`src/rtl/cmul_sequencer.sv`:
```
// cmul_sequencer: signed complex product (a * w) using one shared unsigned radix-4 Booth
// multiplier over four cycles. Optional CMUL_ZERO_SKIP_EN: finish after MUL1 when latched w_im is zero.

module Multiplier #(
    parameter int N = 8
) (
    input  logic [N-1:0]   x_i,
    input  logic [N-1:0]   y_i,
    output logic [2*N-1:0] p_o
);
    localparam int unsigned NDIG = N / 2 + 1;

    logic [N+2:0]   yz;
    logic [2*N-1:0] xe;
    logic [2*N-1:0] pp;
    logic [2*N-1:0] acc;
    logic [2:0]     trip;

    // Two leading zeros keep the top Booth digit non-negative for unsigned y
    always_comb begin
        yz   = {2'b00, y_i, 1'b0};
        xe   = {{N{1'b0}}, x_i};
        acc  = '0;
        pp   = '0;
        trip = '0;
        for (int unsigned k = 0; k < NDIG; k++) begin
            trip = yz[2*k +: 3];
            case (trip)
                3'b001, 3'b010: pp = xe;
                3'b011:         pp = xe << 1;
                3'b100:         pp = -(xe << 1);
                3'b101, 3'b110: pp = -xe;
                default:        pp = '0;
            endcase
            acc = acc + (pp << (2 * k));
        end
        p_o = acc;
    end
endmodule

module cmul_sequencer #(
    parameter int N = 8
) (
    input  logic           clk,
    input  logic           rst,
    input  logic           in_valid,
    output logic           in_ready,
    input  logic [N-1:0]   a_re,
    input  logic [N-1:0]   a_im,
    input  logic [N-1:0]   w_re,
    input  logic [N-1:0]   w_im,
    output logic           out_valid,
    input  logic           out_ready,
    output logic [2*N:0]   p_re,
    output logic [2*N:0]   p_im,
    output logic           busy
);
    typedef enum logic [2:0] {
        S_IDLE,
        S_MUL0,
        S_MUL1,
        S_MUL2,
        S_MUL3,
        S_DONE
    } state_t;

    state_t         state_q, state_d;
    logic [N-1:0]   are_q, aim_q, wre_q, wim_q;
    logic [N-1:0]   are_d, aim_d, wre_d, wim_d;
    logic [2*N:0]   acc_re_q, acc_re_d, acc_im_q, acc_im_d;

    logic [N-1:0]   x_sel, y_sel, x_mag, y_mag;
    logic [2*N-1:0] mag_prod;
    logic [2*N:0]   prod;
    logic           prod_neg;

    always_ff @(posedge clk or posedge rst) begin
        if (rst) begin
            state_q  <= S_IDLE;
            are_q    <= '0;
            aim_q    <= '0;
            wre_q    <= '0;
            wim_q    <= '0;
            acc_re_q <= '0;
            acc_im_q <= '0;
        end else begin
            state_q  <= state_d;
            are_q    <= are_d;
            aim_q    <= aim_d;
            wre_q    <= wre_d;
            wim_q    <= wim_d;
            acc_re_q <= acc_re_d;
            acc_im_q <= acc_im_d;
        end
    end

    // Operand selection from latched registers only; sign-magnitude conversion around the unsigned core
    always_comb begin
        x_sel = '0;
        y_sel = '0;
        case (state_q)
            S_MUL0: begin x_sel = are_q; y_sel = wre_q; end
            S_MUL1: begin x_sel = aim_q; y_sel = wre_q; end
            S_MUL2: begin x_sel = aim_q; y_sel = wim_q; end
            S_MUL3: begin x_sel = are_q; y_sel = wim_q; end
            default: ;
        endcase
        x_mag    = x_sel[N-1] ? -x_sel : x_sel;
        y_mag    = y_sel[N-1] ? -y_sel : y_sel;
        prod_neg = x_sel[N-1] ^ y_sel[N-1];
        prod     = prod_neg ? -{1'b0, mag_prod} : {1'b0, mag_prod};
    end

    Multiplier #(.N(N)) u_mult (
        .x_i (x_mag),
        .y_i (y_mag),
        .p_o (mag_prod)
    );

    always_comb begin
        state_d   = state_q;
        are_d     = are_q;
        aim_d     = aim_q;
        wre_d     = wre_q;
        wim_d     = wim_q;
        acc_re_d  = acc_re_q;
        acc_im_d  = acc_im_q;
        in_ready  = 1'b0;
        out_valid = 1'b0;
        busy      = 1'b1;
        case (state_q)
            S_IDLE: begin
                in_ready = 1'b1;
                busy     = 1'b0;
                if (in_valid) begin
                    are_d   = a_re;
                    aim_d   = a_im;
                    wre_d   = w_re;
                    wim_d   = w_im;
                    state_d = S_MUL0;
                end
            end
            S_MUL0: begin
                acc_re_d = prod;
                state_d  = S_MUL1;
            end
            S_MUL1: begin
                acc_im_d = prod;
`ifdef CMUL_ZERO_SKIP_EN
                state_d  = (wim_q == '0) ? S_DONE : S_MUL2;
`else
                state_d  = S_MUL2;
`endif
            end
            S_MUL2: begin
                acc_re_d = acc_re_q - prod;
                state_d  = S_MUL3;
            end
            S_MUL3: begin
                acc_im_d = acc_im_q + prod;
                state_d  = S_DONE;
            end
            S_DONE: begin
                out_valid = 1'b1;
                if (out_ready) state_d = S_IDLE;
            end
            default: state_d = S_IDLE;
        endcase
    end

    assign p_re = acc_re_q;
    assign p_im = acc_im_q;
endmodule
```
`config.mk`:
```
export PLATFORM = ihp-sg13g2
export DESIGN_NAME = cmul_sequencer
export DESIGN_NICKNAME = d
export VERILOG_FILES = /design/src/rtl/cmul_sequencer.sv
export SDC_FILE = /design/constraint.sdc
export NUM_CORES = 1
export LEC_CHECK = 0
export BUFFER_PORTS_ARGS = -buffer_cell sg13g2_buf_2
export CAP_MARGIN = 10
export CELL_PAD_IN_SITES_DETAIL_PLACEMENT = 1
export CELL_PAD_IN_SITES_GLOBAL_PLACEMENT = 1
export CORE_ASPECT_RATIO = 1.75
export CORE_MARGIN = 17
export CORE_UTILIZATION = 49
export DETAILED_ROUTE_END_ITERATION = 8
export PLACE_DENSITY = 0.84
export SYNTH_ARGS = -nofsm -noshare
export SYNTH_HDL_FRONTEND = slang
export SYNTH_SLANG_ARGS = --single-unit
```
`constraint.sdc`:
```
create_clock -name clk -period 6.1 [get_ports clk]
set_input_delay 1.22 -clock clk [delete_from_list [all_inputs] [get_ports clk]]
set_output_delay 1.22 -clock clk [all_outputs]
set_load 0.005 [all_outputs]
```
== Word-level counts from Yosys, hierarchy flattened ==
Cells that the tools add are included.

* Register bits: 69
* Bits in read-only memories: 0
* Bits in writable memories: 0
* Latch bits: 0
* Output and inout bits: 37
* Memories: 0

* Mux-type cells: 18
* Div/mod/pow operators: 0
* Multiply operators: 0
* Bitwise logic cells: 1
* Reductions and logical operators: 15
* Equal/unequal tests: 28
* Magnitude comparators: 0
* Add/subtract/negate cells: 11
* Shifts and indexed selects: 0

{| class="wikitable"
|+ Operator list
! operator !! number
|-
| $pmux 17 s2 || 2
|-
| $add 16x16->16 || 4
|-
| $pmux 14 s4 || 1
|-
| $pmux 12 s4 || 1
|-
| $pmux 16 s3 || 1
|-
| $pmux 10 s4 || 1
|-
| $eq 3x3->1 const B || 11
|-
| $pmux 8 s2 || 2
|-
| $eq 3x2->1 const B || 8
|-
| $mux 8 || 3
|-
| $reduce_or 2->1 || 10
|-
| $pmux 3 s6 || 1
|-
| $add 17x17->17 || 1
|-
| $mux 17 || 1
|-
| $neg 16->17 || 1
|-
| $sub 17x17->17 || 1
|-
| $neg 8->16 || 1
|-
| $neg 8->8 || 2
|-
| $neg 9->16 || 1
|-
| $eq 3x1->1 const B || 4
|-
| $mux 3 || 2
|-
| $eq 2x2->1 const B || 2
|-
| $ne 2x2->1 const B || 2
|-
| $reduce_and 2->1 || 2
|-
| 5 further kinds || 8
|}

== Longest topological paths before layout ==
Gate-level depths: netlist of run 1.

* Depth in word-level cells: 16
* Depth in mapped cells: 35
* Depth with buffers taken out: 23

== Cells and area by module ==
A second synthesis of run 1 with hierarchy kept.

* Cell total of the unflattened synthesis: 1557
* Area, all modules: 18424.3 um^2

{| class="wikitable"
|+ By module, submodules not included
! module !! cells each !! area an instance (um^2) !! instances
|-
| cmul_sequencer || 845 || 11240.5 || 1
|-
| Multiplier || 712 || 7183.8 || 1
|}

== Worst setup path after synthesis of run 1 ==
Ideal clock, no wire load.

* Kind: flip-flop to flip-flop
* Start: reg state_q[1]
* End: reg acc_im_q[16], in the netlist p_im[16]
* Data arrival time: 4.043 ns
* Required time: 5.962 ns
* Slack: 1.919 ns
* Stages on the path, launching flop included: 31
* Cell sequence: dfrbpq_1 buf_8 buf_8 nor2b_1 buf_4 a22oi_1 buf_2 nand4_1 buf_4 o21ai_1 xnor2_1 a21oi_1 or4_1 xor2_1 xor2_1 xnor2_1 xnor2_1 xor2_1 and2_1 or4_1 a22oi_1 buf_4 a21oi_2 a221oi_1 nand2_1 a221oi_1 or2_1 buf_4 nor2_1 or4_1 a221oi_1

* Cells in the longest elaborated chain, start to end: 16
* Elaborated cells on any way between the ends: 58

{| class="wikitable"
|+ Ends and longest elaborated chain
! what !! line !! RTL
|-
| start, declared || 67 || <nowiki>state_t state_q, state_d;</nowiki>
|-
| start signal, assigned || 87 || <nowiki>state_q <= state_d;</nowiki>
|-
| parallel branches: the longest is 16 deep, another holds $neg 16->17 || -- ||
|-
| end signal, assigned || 93 || <nowiki>acc_im_q <= acc_im_d;</nowiki>
|-
| end, declared || 70 || <nowiki>logic [2*N:0] acc_re_q, acc_re_d, acc_im_q, acc_im_d;</nowiki>
|}

Several ways; the timed one is not identified.
A chain may end at the register's enable or synchronous reset.

== Final worst setup path of run 1 ==
Ends and elaborated chain as after synthesis.

==> metrics, run 1 <==
FF-to-FF path depth 30; kind of critical path reg -> reg; Placer Congestion 0.5810; Num CTS Buffers 17; Detailed Route WL 47,050 um; Global Route Usage Sum 0.1239; final instance area 18,310 um2; setup TNS 0 ps; multi-input logic area 12,280 um2; Fillers 2,574; port bufs 72; first-pass iteration count of the detailed router 4; CTS sink count 69; Routed wire per std cell roughly 32 um; Metal2 WL 25,510 um; Detail Route Metal4 WL approximately 6200 um; Mapped Nets 1,436; Reg-to-Reg Start state_q[1]$_DFFE_PP0P_; Critical Path Max Stage Delay 300 ps; FP Rows 64; post-synthesis compound-gate area fraction 0.2388; Worst EP required 6260 ps; Tightest Pin Transition 522.0 ps; Die Area 49,410 um2; fmax 177.7 MHz; final setup violation count 0; Seq. cell area about 3400 um2; initial antenna violation count 0; Worst-Skew Late Latency approximately 300 ps; Hold Path Class reg -> reg; # diodes 0; Ys Warns 1; post-route ant nets 0; via count approximately 11,000; H-tree levels 4; Nets 1,517; Mapped Cells 1,400; setup ws final 473.0 ps; initial core utilization 0.5027; worst path arrival time 5780 ps; Max-Cap Viols 0; multiplexer share of the synthesized area 0.07623; crit path capture type flip-flop; Cell Area, Synth 17,160 um2; outcome finished with violations; max-fanout violation count 1; total grt overflow 0; largest family of logic cells by synthesized area simple AND/OR/NAND/NOR gates; Seq/Total Area, Yosys 0.1970; Setup WS pre-CTS approximately 430 ps; RSZ-0062 raised after global routing false; Die Wd 175.5 um; first-pass GRT wire length between 70,000 and 80,000 um; Final Hold Slack 306.7 ps; slowest CP cell xnor2_1; Worst setup startpoint state_q[1]$_DFFE_PP0P_; CP dominant cell by count buf_1; Hold Violations, Final 0; largest net degree at the start of global routing 17; Critical R2R Capture p_im[16]$_DFFE_PP0P_; Post-Syn Area per Cell ~12 um2; final clock skew 8.498 ps; clock transition at the registers of the reported paths around 30 ps; CP Capture Point p_im[16]$_DFFE_PP0P_; Synth cell types 36; routed wl Metal3 ~15,000 um; post-synthesis simple-gate area fraction 0.3144; Core ar. ~34,000 um2; CTS tree done; # Taps 0; post-CTS sizing 0; I/O pins 73; Slew Limit Headroom 0.7918; vias in the first global route 10,170; Starting DRT DRC Count 1,090; Post-DP HPWL approximately 38,000 um; XOR/XNOR Fraction of Synth Area 0.08628; Yosys reg bits 69; chip height 281.6 um; crit path time final 5627 ps; fraction of layout cells with a size suffix above 1 0.08322; Setup crit start kind flip-flop; clk buf depth 2; Area after DPL 17,270 um2; clock root buffer buf_8; Max Transition Viols Final 0; area grow syn2layout 6.692%; period utilization 0.9225; critical path peak fanout 8; reg-to-reg slack, setup 470 ps; vias per cell 7.462; failing checks fanout limit; DR DRC count 0
## sequential cells by signal (all words and copies together) (netlist names)
register / cells
wre_q: 8
aim_q: 8
are_q: 8
p_re: 17
p_im: 17
wim_q: 8
state_q: 3
## Yosys cell counts
library cell	number	area (um2)
and2_1	78	707.6
xor2_1	23	333.8
nand4_1	24	261.3
nor2_2	9	97.98
nor3_1	42	381.0
and4_1	16	232.2
buf_8	5	117.9
nand2_2	3	32.66
nand3_1	54	489.9
xnor2_1	79	1147
and3_1	8	101.6
a221oi_1	67	972.5
dfrbpq_1	69	3380
a21oi_2	2	29.03
a22oi_1	67	726.9
o21ai_1	116	1052
buf_1	67	486.3
buf_4	16	232.2
and3_2	3	38.10
a21oi_1	99	898.1
a21o_1	33	419.1
mux4_1	1	38.10
nand3b_1	10	127.0
nor2_1	124	899.9
nor4_2	5	108.9
or4_1	9	130.6
nor3_2	4	65.32
nand2_1	124	899.9
mux2_1	70	1270
nand2b_1	30	272.2
buf_2	49	444.5
nor4_1	12	130.6
nor2b_1	16	145.2
or3_1	10	127.0
inv_1	40	217.7
or2_1	16	145.2
## metal layers
| metal | share of wire | global-route usage | vias to the layer above |
|---|---|---|---|
| Metal4 | 0.13 | 0.02241 | 8 |
| Metal2 | 0.54 | 0.3647 | 5202 |
| Metal3 | 0.32 | 0.1365 | 673 |
| Metal5 | 0.00030 | 0 | - |
| Metal1 | - | - | 5235 |
## logic make-up (layout without fill, tap and decap cells)
logic type / count (synthesis) / after routing
buf+inv: 177 / 267
flops: 69 / 69
simple gates: 597 / 597
xor+xnor: 102 / 102
mux: 71 / 71
compound gates: 384 / 384
## worst min path at each step
stage,start,end,slack [ps],cells past startpoint
final,p_re[0]$_DFFE_PP0P_,p_re[0]$_DFFE_PP0P_,310,2
after global placement,p_im[11]$_DFFE_PP0P_,p_im[11]$_DFFE_PP0P_,290,2
after detailed placement,p_re[0]$_DFFE_PP0P_,p_re[0]$_DFFE_PP0P_,300,2
after CTS,p_re[0]$_DFFE_PP0P_,p_re[0]$_DFFE_PP0P_,310,2
after floorplan,p_im[11]$_DFFE_PP0P_,p_im[11]$_DFFE_PP0P_,280,2
after global routing,are_q[2]$_DFFE_PP0P_,are_q[2]$_DFFE_PP0P_,330,1
## final cells by class
cell class | count | share of cell area
clock buffer | 17 | 0.04092
clock inverter | 11 | 0.003270
sequential | 69 | 0.1846
inverter | 40 | 0.01189
multi-input combinational | 1154 | 0.6708
timing repair buffer | 199 | 0.08849
## critical path, delay by kind of cell, from the launching register on
family	cells	cell delay [ps]
xor gates and xnor gates	6	1370
buffers and inverters	7	1170
DFF	1	210
and+or+nand+nor	8	1200
AOI/OAI and AO/OA	9	1540
## layout by cell type, fill, tap and decap left out, types with 8 or more instances in the layout
cell,count
a22oi_1,67
nor2_2,9
nor3_1,42
nand2b_1,30
or2_1,16
buf_1,118
a221oi_1,67
and3_1,8
inv_1,51
and4_1,16
o21ai_1,116
a21o_1,33
a21oi_1,99
mux2_1,70
nor2b_1,16
nand4_1,24
and2_1,78
xnor2_1,79
buf_16,16
dfrbpq_1,69
nor2_1,124
xor2_1,23
buf_2,79
nand3b_1,10
nand3_1,54
nand2_1,124
or4_1,9
nor4_1,12
or3_1,10
## metrics by stage
stage | util | instances
2_1_floorplan | - | 1400
3_3_place_gp | 0.5060 | 1437
3_5_place_dp | 0.5060 | 1437
4_1_cts | 0.5297 | 1465
5_1_grt | 0.5364 | 1490
6_report | 0.5364 | 1490
## timing repair
item                       4_1_cts  5_1_grt
setup buffers                    0       25
hold buffers                     0        0
setup endpoints to repair        0        6
Power of run 1 is left out: the tool's default activity adds up to more than one toggle a clock period on the data nets, which glitch-free logic cannot reach.
==> run 2: changes to the inputs <==
CORE_UTILIZATION = 44   (was 49)
PLACE_DENSITY = 0.79   (was 0.84)
clock period = 4.8 ns   (was 6.1 ns; I/O delays follow)
==> metrics, run 2 (synthesized netlist as in run 1, its figures left out) <==
Starting DRT DRC Count 1,298 (+19%); via count 13,060 (+17%); Area after DPL 18,380 um2 (+6.4%); area grow syn2layout 23.28%; max-fanout violation count 1 (unchanged); # Taps 0 (unchanged); CTS sink count 69 (unchanged); routed wl Metal3 17,890 um (+17%); Final Util 0.5532 (+0.01683); kind of critical path reg -> reg; final clock skew 21.04 ps (+12.54 ps); final instance area 21,160 um2 (+16%); clock transition at the registers of the reported paths 30 ps (about the same); Die Wd 183.3 um (+4.5%); RSZ-0062 raised after global routing true; first-pass iteration count of the detailed router 5 (+1); CTS tree done; final setup violation count 7 (+7); critical path peak fanout 8 (unchanged); Nets 1,807 (+19%); commonest non-fill, non-tap cells in the layout buf_1, buf_2, nor2_1; commonest non-fill, non-tap cell in the layout buf_1; Setup crit start kind flip-flop; initial antenna violation count 0 (unchanged); post-route ant nets 0 (unchanged); Placer Congestion 0.5436 (-6.4%); # diodes 0 (unchanged); clk buf depth 2 (unchanged); Worst-Skew Late Latency 310 ps (about the same); first-pass GRT wire length 77,890 um (+9.3%); Slew Limit Headroom 0.7930 (+0.001188); Max Transition Viols Final 0 (unchanged); DR DRC count 0 (unchanged); Final Hold Slack 313.0 ps (+6.286 ps); Detail Route Metal4 WL 10,670 um (+71%); fmax 202.8 MHz (+14%); vias in the first global route 11,040 (+8.5%); H-tree levels 4 (unchanged); Fillers 2,893 (+12%); Num CTS Buffers 17 (unchanged); period utilization 1.027 (+0.1047); FP Rows 68 (+6.3%); outcome finished with violations; Global Route Usage Sum 0.1243 (+0.0003977); Non-Filler Instances 1,780 (+19%); failing checks fanout limit, setup timing; Reg-to-Reg Start state_q[2]$_DFFE_PP0P_; Metal2 WL 30,760 um (+21%); largest net degree at the start of global routing 17 (unchanged); crit path capture type flip-flop; Max-Cap Viols 0 (unchanged); crit path time final 4930 ps (-696.8 ps); Critical Path Max Stage Delay 260 ps (-40 ps); Worst EP required 4970 ps (-1290 ps); chip height 295.3 um (+4.9%); Hold Path Class reg -> reg; setup ws final -130.2 ps (-603.2 ps); I/O pins 73 (unchanged); # placed instances 1,574 (+9.5%); initial core utilization 0.4487 (-0.05399); Worst Hold Launch p_im[11]$_DFFE_PP0P_; Core ar. 38,250 um2 (+12%); Tightest Pin Transition 519.1 ps (-2.978 ps); Post-DP HPWL 40,910 um (+8.7%); clock root buffer buf_8; slowest CP cell or4_1; worst path arrival time 5110 ps (-670 ps); vias per cell 7.337 (-1.7%); Detailed Route WL 59,360 um (+26%); Die Area 54,120 um2 (+9.5%); Hold Violations, Final 0 (unchanged); port bufs 72 (unchanged); total grt overflow 0 (unchanged); fraction of layout cells with a size suffix above 1 0.1590 (+0.07577); Worst setup startpoint state_q[2]$_DFFE_PP0P_; Routed wire per std cell 33.35 um (+5.6%)
run 2: cell count changes in the layout (fill, tap and decap cells not counted), moves of 9 or more:
cell and change:
buf_1 +201, buf_2 +63, buf_8 +17, nand2_1 -16, nand2_2 +16, a21oi_1 -14
a21oi_2 +14, and2_1 -10, and2_2 +10, buf_4 +9
run 2: path summary, 6_finish.rpt:
kind	end	slack, ps	cells after the start
hold / removal	p_im[11]$_DFFE_PP0P_	310	2
hold reg to reg	p_im[11]$_DFFE_PP0P_	310	2
min in group asynchronous	p_im[1]$_DFFE_PP0P_	1000	2
setup reg to reg	p_re[16]$_DFFE_PP0P_	-130	33
max in group asynchronous	are_q[4]$_DFFE_PP0P_	3080	5
setup / recovery	p_re[16]$_DFFE_PP0P_	-130	33
run 2: repair_timing:
| item | CTS | global route |
|---|---|---|
| cloned | 0 | 0 |
| setup endpoints to repair | 8 | 12 |
| hold buffers | 0 | 0 |
| pin swaps | 17 | 138 |
| setup buffers | 27 | 153 |
| endpoints found under the hold margin | 0 | 0 |
| resized for setup | 20 | 113 |
run 2: metrics by stage:
stage                     TNS (ps)  setup slack (ps)
final                       -542.1            -130.2
after global routing         -3055            -408.4
after CTS                        0             2.148
after detailed placement     -1182            -245.5
after global placement      -64.81            -50.62
after floorplan                  0             618.8
run 2: area by class of cell:
class	count	area [um2]	share of cell area
repair buffers	489	4182	0.1977
clock buffers	17	749.3	0.03542
flip-flops and latches	69	3384	0.1599
clock inverters	11	59.88	0.002830
inverters	40	219.5	0.01038
multi-input cells	1154	12560	0.5938
run 2: worst max-delay path, delay by kind of cell (launching register included):
kind	cells	cell delay, ps
compound gates	8	1060
simple gates	5	670
flops	1	210
xor+xnor	9	1570
buf+inv	11	1280
run 2: routing by layer:
layer,part of all wire,vias to the layer above,GRT usage
Metal1,-,5820,-
Metal2,0.52,6141,0.3585
Metal3,0.30,1080,0.1329
Metal4,0.18,18,0.03321
Metal5,0.00062,-,0
Power of run 2 is left out for the same reason.
